$ cat src/rtl/cdc_bus_capture.sv
// Captures a data word into the local clock domain when a synchronized request
// transition arrives, then holds it for a fixed window and flags dropped requests.
module cdc_bus_capture #(
    parameter int WIDTH       = 8,
    parameter int SYNC_STAGES = 3,
    parameter int EDGE_MODE   = 0,
    parameter int HOLD_CYCLES = 4
) (
    input  logic             Aclk,
    input  logic             reset,
    input  logic             req_async,
    input  logic [WIDTH-1:0] din,
    input  logic             src_sel,
    input  logic             clr_overrun,
    output logic [WIDTH-1:0] dout,
    output logic             dout_valid,
    output logic             ack_toggle,
    output logic             overrun,
    output logic [7:0]       capture_cnt
);

    typedef enum logic [1:0] {
        IDLE    = 2'd0,
        CAPTURE = 2'd1,
        HOLD    = 2'd2
    } state_t;

    localparam logic [3:0] HOLD_LOAD = 4'(HOLD_CYCLES - 1);

    logic [SYNC_STAGES-1:0] sync_q;
    logic                   hist_q;
    logic                   sync_out;
    logic                   req_event;
    logic                   drop;
    logic [WIDTH-1:0]       pat_cnt;
    logic [3:0]             hold_cnt;
    state_t                 state;
    state_t                 state_nxt;

    assign sync_out  = sync_q[SYNC_STAGES-1];
    assign req_event = (EDGE_MODE == 0) ? (sync_out ^ hist_q) : (sync_out & ~hist_q);

    always_ff @(posedge Aclk or negedge reset) begin
        if (!reset) begin
            sync_q <= '0;
            hist_q <= 1'b0;
        end else begin
            sync_q <= {sync_q[SYNC_STAGES-2:0], req_async};
            hist_q <= sync_out;
        end
    end

    // Free-running test pattern, selectable as the capture source.
    always_ff @(posedge Aclk or negedge reset) begin
        if (!reset) begin
            pat_cnt <= '0;
        end else begin
            pat_cnt <= pat_cnt + WIDTH'(1);
        end
    end

    always_ff @(posedge Aclk or negedge reset) begin
        if (!reset) begin
            state <= IDLE;
        end else begin
            state <= state_nxt;
        end
    end

    always_comb begin
        state_nxt = state;
        drop      = 1'b0;
        case (state)
            IDLE: begin
                if (req_event) begin
                    state_nxt = CAPTURE;
                end
            end
            CAPTURE: begin
                state_nxt = HOLD;
                drop      = req_event;
            end
            HOLD: begin
                drop = req_event;
                if (hold_cnt == 4'd0) begin
                    state_nxt = IDLE;
                end
            end
            default: begin
                state_nxt = IDLE;
            end
        endcase
    end

    always_ff @(posedge Aclk or negedge reset) begin
        if (!reset) begin
            hold_cnt <= 4'd0;
        end else if (state == CAPTURE) begin
            hold_cnt <= HOLD_LOAD;
        end else if ((state == HOLD) && (hold_cnt != 4'd0)) begin
            hold_cnt <= hold_cnt - 4'd1;
        end
    end

    // The capture side effects land on the edge that ends the CAPTURE cycle.
    always_ff @(posedge Aclk or negedge reset) begin
        if (!reset) begin
            dout        <= '0;
            dout_valid  <= 1'b0;
            ack_toggle  <= 1'b0;
            capture_cnt <= 8'd0;
        end else begin
            dout_valid <= (state == CAPTURE);
            if (state == CAPTURE) begin
                dout        <= src_sel ? pat_cnt : din;
                ack_toggle  <= ~ack_toggle;
                capture_cnt <= capture_cnt + 8'd1;
            end
        end
    end

    // A drop in the same cycle as a clear request keeps the flag set.
    always_ff @(posedge Aclk or negedge reset) begin
        if (!reset) begin
            overrun <= 1'b0;
        end else if (drop) begin
            overrun <= 1'b1;
        end else if (clr_overrun) begin
            overrun <= 1'b0;
        end
    end

endmodule

$ cat config.mk
export PLATFORM = asap7
export DESIGN_NAME = cdc_bus_capture
export DESIGN_NICKNAME = d
export VERILOG_FILES = /design/src/rtl/cdc_bus_capture.sv
export SDC_FILE = /design/constraint.sdc
export NUM_CORES = 1
export LEC_CHECK = 0
export ABC_AREA = 1
export BUFFER_PORTS_ARGS = -buffer_cell BUFx2_ASAP7_75t_R
export CORE_MARGIN = 1.5
export CORE_UTILIZATION = 60
export CORNER = WC
export CTS_BUF_LIST = BUFx16f_ASAP7_75t_R
export CTS_CLUSTER_SIZE = 12
export DETAILED_ROUTE_END_ITERATION = 10
export PLACE_DENSITY = 0.95
export SLEW_MARGIN = 20
export SYNTH_ARGS = -nofsm -noshare
export SYNTH_HDL_FRONTEND = slang
export SYNTH_SLANG_ARGS = --single-unit
$ cat constraint.sdc
# times in ps, capacitances in fF
create_clock -name Aclk -period 570 [get_ports Aclk]
set_input_delay 85.5 -clock Aclk [delete_from_list [all_inputs] [get_ports Aclk]]
set_output_delay 85.5 -clock Aclk [all_outputs]
set_load 5 [all_outputs]
==> results of run 1 <==
## metal layers
| layer | global-route usage (%) | wire [um] | part of all wire, % | vias up |
|---|---|---|---|---|
| M1 | - | - | - | 615 |
| M2 | 12.5 | 151 | 35 | 891 |
| M3 | 11.7 | 219 | 51 | 107 |
| M4 | 2.27 | 38 | 8.8 | 23 |
| M5 | 2.64 | 23 | 5.3 | 0 |
| M6 | 0 | 0 | 0 | 0 |
| M7 | 0 | 0 | 0 | - |
## registers in the layout (all words and copies together), names as in the netlist
signal / count
overrun: 1
state: 2
capture_cnt: 8
ack_toggle: 1
hist_q: 1
dout: 8
hold_cnt: 4
sync_q: 3
dout_valid: 1
pat_cnt: 8
## logic make-up after synthesis
kind of cell / synth area share (%)
buffers and inverters: 7.36
xor gates and xnor gates: 8.58
other: 0.167
AOI/OAI and AO/OA: 12.5
DFF: 53.6
and+or+nand+nor: 17.8
## final timing paths
path | start | endpoint
worst max-delay path | state[0]$_DFFE_PN0P_ | dout[7]$_DFFE_PN0P_
worst min register to register | sync_q[0]$_DFF_PN0_ | sync_q[1]$_DFF_PN0_
min in group Aclk | req_async | sync_q[0]$_DFF_PN0_
max in group asynchronous | reset | sync_q[2]$_DFF_PN0_
worst max register to register | state[0]$_DFFE_PN0P_ | dout[7]$_DFFE_PN0P_
worst min-delay path | reset | dout[7]$_DFFE_PN0P_
## area by class of cell
type,instances,area (sq um)
timing repair buffer,33,2.67
clock inverter,3,0.175
multi-input combinational,91,10.2
inverter,33,1.52
sequential,37,14.0
fill,208,9.52
tie,37,1.62
clock buffer,5,1.60
tap,48,1.40
## through the flow
step	std cells	utilization (%)	hold slack, ps	area [sq um]
floorplan	202	-	57.3	27.7
global placement	277	72.6	68.1	31.0
detailed placement	277	72.6	68.4	31.0
CTS	285	76.7	32.7	32.8
global route	287	77.7	27.9	33.2
finish	287	77.7	28.5	33.2
## layout by cell type, fill, tap and decap left out, types with 2 or more instances in the layout
master | netlist | layout
DFFASRHQNx1 | 37 | 37
TIEHIx1 | 1 | 37
BUFx2 | 2 | 31
INVx1 | 30 | 30
NOR2x1 | 16 | 16
NAND2x1 | 13 | 13
XOR2x2 | 13 | 13
AO21x1 | 11 | 11
AND2x2 | 9 | 9
OAI22x1 | 8 | 8
OAI21x1 | 6 | 6
INVx2 | 2 | 5
BUFx16f | 0 | 5
NAND3x1 | 3 | 3
AND4x1 | 2 | 2
AND3x1 | 2 | 2
OA21x2 | 2 | 2
NOR3x1 | 2 | 2
BUFx10 | 0 | 2
## critical path: stages (launching register included)
cell and delay [ps]:
DFFASRHQNx1 108, NOR2x2 89, INVx4 60, AO21x1 49, OAI22x1 24
## where the power goes
group          switching, uW  internal [uW]  leakage, uW
combinational           63.9           42.0        0.198
clock                   23.8           48.2       0.0375
sequential              15.7           76.1       0.0846
==> flow_metrics.tcl, run 1 <==
set metrics [dict create \
    outcome "finished, final reports clean" \
    end_kind "flip-flop" \
    yosysMostFrequentCell "DFFASRHQNx1" \
    wire_per_inst_um 1.50 \
    remaining_drc_errors 0 \
    finalHoldViolations 0 \
    clk_latency_ps 55 \
    worst-r2r-cell-count 4 \
    die-area_sq_um 92.2 \
    antenna_cells 0 \
    cts_max_path_buffers 2 \
    vias_per_cell 5.70 \
    yosysTopAreaCell "DFFASRHQNx1" \
    vias 1636 \
    netlist_area_sq_um 26.2 \
    syn_inst 166 \
    core_area_sq_um 42.7 \
    drv_cap 0 \
    io_buffers 31 \
    grt_pass1_vias 1504 \
    final.setup_skew_ps 3.00 \
    die_w_um 9.60 \
    gp_congestion 0.505 \
    overflow 0 \
    post-route-min-period_ps 377 \
    synth_top_area_share_pct 53.6 \
    max_freq_mhz 2660 \
    drt_wl_total_um 431 \
    synth_commonest_cells "37 x DFFASRHQNx1, 30 x INVx1, 16 x NOR2x1, 13 x NAND2x1, 13 x XOR2x2" \
    syn-mean-instance-area_sq_um 0.158 \
    yosys_register_bits 37 \
    cts_inserted_buffers 5 \
    peakVddDrop_v 0.00220 \
    drv_slew 0 \
    dpl.hpwl_um 310 \
    drive_gt1_share_pct 29.7 \
    postRouteAntennaNets 0 \
    synth_seq_area_share_pct 53.6 \
    rows 24 \
    netlist_top_cells_area "DFFASRHQNx1 54%, XOR2x2 8.0%, NOR2x1 5.4%" \
    syn2layout_area_growth_pct 26.8 \
    cp.arrival_ps 392 \
    cellLeakagePower_uw 0.320 \
    postCtsSetupRepairBufs 0 \
    num_io_pins 32 \
    tns_ps 0 \
    grt_pass1_wl_um 671 \
    post-route-period-util_pct 66.1 \
    setup_viol 0 \
    synth_flop_cell "DFFASRHQNx1" \
    required_ps 586 \
    reg2reg_slack_ps 193 \
    tightest_slew_ps 165 \
    power_uw 270 \
    power_density_mw_per_mm2 8140 \
    clkTransAtPathRegs_ps 15 \
    worstHoldPathType "input port to async pin" \
    grt_usage_pct 5.94 \
    setup_ws_ps 193 \
    place_ws_ps 203 \
    cts_tree "done" \
    dieHeight_um 9.60 \
    grt_start_max_net_pins 38 \
    rsz0062_at_grt "false" \
    firstDrtPassIters 3 \
    synth_warnings 1 \
    slew-limit-headroom_pct 48.4 \
    path_class "flip-flop to flip-flop" \
    first_iter_violations 21 \
    path_max_fanout 18 \
    synthArstFlopShare_pct 100 \
    ys_types 24 \
    ctsHoldBuffers 0 \
    start_kind "flip-flop" \
    root_buffer "BUFx16f" \
    start_util_pct 61.3 \
    htree_levels 2 \
    clock-sinks 37 \
    nets 251 \
    ctsResizeCount 0 \
]
Note: power is estimated with default switching activity, not from simulation.
==> inputs of run 2 (changes only) <==
--- a/config.mk
+++ b/config.mk
@@ -8,12 +8,12 @@
 export ABC_AREA = 1
 export BUFFER_PORTS_ARGS = -buffer_cell BUFx2_ASAP7_75t_R
 export CORE_MARGIN = 1.5
-export CORE_UTILIZATION = 60
+export CORE_UTILIZATION = 56
 export CORNER = WC
 export CTS_BUF_LIST = BUFx16f_ASAP7_75t_R
 export CTS_CLUSTER_SIZE = 12
 export DETAILED_ROUTE_END_ITERATION = 10
-export PLACE_DENSITY = 0.95
+export PLACE_DENSITY = 0.91
 export SLEW_MARGIN = 20
 export SYNTH_ARGS = -nofsm -noshare
 export SYNTH_HDL_FRONTEND = slang
==> constraint.sdc (replaced) <==
# times in ps, capacitances in fF
create_clock -name Aclk -period 390 [get_ports Aclk]
set_input_delay 58.5 -clock Aclk [delete_from_list [all_inputs] [get_ports Aclk]]
set_output_delay 58.5 -clock Aclk [all_outputs]
set_load 5 [all_outputs]
==> run 2 against run 1 <==
Critical path depth shrank 2. Final cell count is the same. First-iteration DRC count shrank 24%. Sequential power grew 46%. Power grew 46%. Count of clock-buffer cells in the layout is the same. Critical endpoint is now capture_cnt[2].
==> flow_metrics.tcl, run 2 (synthesized netlist as in run 1, its figures left out) <==
set metrics [dict create \
    outcome "finished, final reports clean" \
    peakVddDrop_v 0.00278 \
    tightest_slew_ps 109 \
    antenna_cells 0 \
    tns_ps 0 \
    die_w_um 9.83 \
    final.setup_skew_ps 2.93 \
    post_layout_nonfiller_instances 287 \
    start_kind "flip-flop" \
    core_area_sq_um 44.1 \
    die-area_sq_um 96.7 \
    cp.arrival_ps 265 \
    max_freq_mhz 3100 \
    firstDrtPassIters 2 \
    rows 24 \
    worstHoldPathType "input port to flip-flop" \
    largestRegisters "capture_cnt (8), dout (8), pat_cnt (8)" \
    ctsHoldBuffers 0 \
    path_max_fanout 4 \
    p_comb_share_pct 39.6 \
    htree_levels 2 \
    nets 252 \
    vias_per_cell 5.61 \
    end_kind "output pin" \
    grt_start_max_net_pins 38 \
    io_buffers 31 \
    clock-sinks 37 \
    dieHeight_um 9.83 \
    remaining_drc_errors 0 \
    reg2reg_slack_ps 68 \
    post-route-period-util_pct 82.8 \
    postCtsSetupRepairBufs 0 \
    dp_cells 278 \
    p_clk_share_pct 26.3 \
    drt_wl_total_um 438 \
    holdWs_ps 6.12 \
    netSwitchingPower_uw 150 \
    clkTransAtPathRegs_ps 14 \
    post-route-min-period_ps 323 \
    setup_viol 0 \
    cts_max_path_buffers 2 \
    seqPwrFrac_pct 34.1 \
    final_cell_mix "37 x DFFASRHQNx1, 37 x TIEHIx1, 32 x BUFx2, 31 x INVx1, 16 x NOR2x1" \
    drv_slew 0 \
    dpl_cell_area_sq_um 31.1 \
    num_io_pins 32 \
    grt_pass1_wl_um 729 \
    slew-limit-headroom_pct 65.9 \
    cellLeakagePower_uw 0.319 \
    power_density_mw_per_mm2 11900 \
    gp_congestion 0.528 \
    start_util_pct 59.3 \
    rsz0062_at_grt "false" \
    cts_tree "done" \
    drv_cap 0 \
    grt_usage_pct 5.94 \
    grt_pass1_vias 1573 \
    postRouteAntennaNets 0 \
    path_class "flip-flop to output pin" \
    switching_share_pct 38.3 \
    syn2layout_area_growth_pct 26.6 \
    cts_inserted_buffers 5 \
    first_iter_violations 16 \
    wire_per_inst_um 1.53 \
    drive_gt1_share_pct 29.3 \
    required_ps 332 \
    overflow 0 \
    fin_area_sq_um 33.1 \
    ctsResizeCount 0 \
    root_buffer "BUFx16f" \
    vias 1609 \
    intPower_uw 242 \
    clk_latency_ps 55 \
    finalHoldViolations 0 \
    num-fill-cells 215 \
    dpl.hpwl_um 331 \
]
run 2: cell count changes in the layout (fill, tap and decap cells not counted), sizes merged:
cell and delta:
BUF +1, INV -1
run 2: worst paths after layout:
| check | startpoint | to | cells after the start |
|---|---|---|---|
| worst max-delay path | capture_cnt[2]$_DFFE_PN0P_ | capture_cnt[2] | 2 |
| worst min-delay path | req_async | sync_q[0]$_DFF_PN0_ | 1 |
| worst max register to register | hold_cnt[0]$_DFFE_PN0P_ | hold_cnt[1]$_DFFE_PN0P_ | 5 |
| worst min register to register | sync_q[0]$_DFF_PN0_ | sync_q[1]$_DFF_PN0_ | 1 |
| max in group asynchronous | reset | sync_q[0]$_DFF_PN0_ | 3 |
| min in group asynchronous | reset | capture_cnt[4]$_DFFE_PN0P_ | 1 |
run 2: area by class of cell:
type	count	area [sq um]	share of cell area, %
clock buffers	5	1.60	4.84
clock inverters	2	0.102	0.308
inverters	33	1.52	4.58
multi-input cells	91	10.2	30.7
flip-flops and latches	37	14.0	42.4
well taps	48	1.40	4.23
tie cells	37	1.62	4.89
repair buffers	34	2.68	8.10
run 2: layer usage:
| layer | share of wire [%] | routed length [um] | vias to the layer above | track usage [%] |
|---|---|---|---|---|
| M7 | 0 | 0 | - | 0 |
| M6 | 0 | 0 | 0 | 0 |
| M5 | 5.3 | 23 | 0 | 2.87 |
| M4 | 9.8 | 43 | 21 | 2.77 |
| M3 | 50 | 221 | 85 | 11.7 |
| M2 | 34 | 149 | 887 | 11.8 |
| M1 | - | - | 616 | - |
run 2: per-stage QoR:
| stage | util (%) | worst slack, ps | power [uW] |
|---|---|---|---|
| 6_report | 75.1 | 66.9 | 393 |
| 5_1_grt | 75.1 | 51.3 | 407 |
| 4_1_cts | 74.3 | 66.2 | 395 |
| 3_5_place_dp | 70.4 | 67.4 | 291 |
| 3_3_place_gp | 70.4 | 79.7 | 287 |
| 2_1_floorplan | - | 84.8 | 257 |
run 2: power by group through the flow:
stage          registers (uW)  logic (uW)  clock network (uW)
2_1_floorplan             132         126                   0
3_3_place_gp              135         153                   0
3_5_place_dp              135         156                   0
4_1_cts                   135         156                 104
5_1_grt                   137         163                 107
6_report                  134         156                 103
run 2: worst max-delay path, cell delays in order, from the launching register on:
cell         delay (ps)
DFFASRHQNx1         120
INVx2                38
BUFx2                51
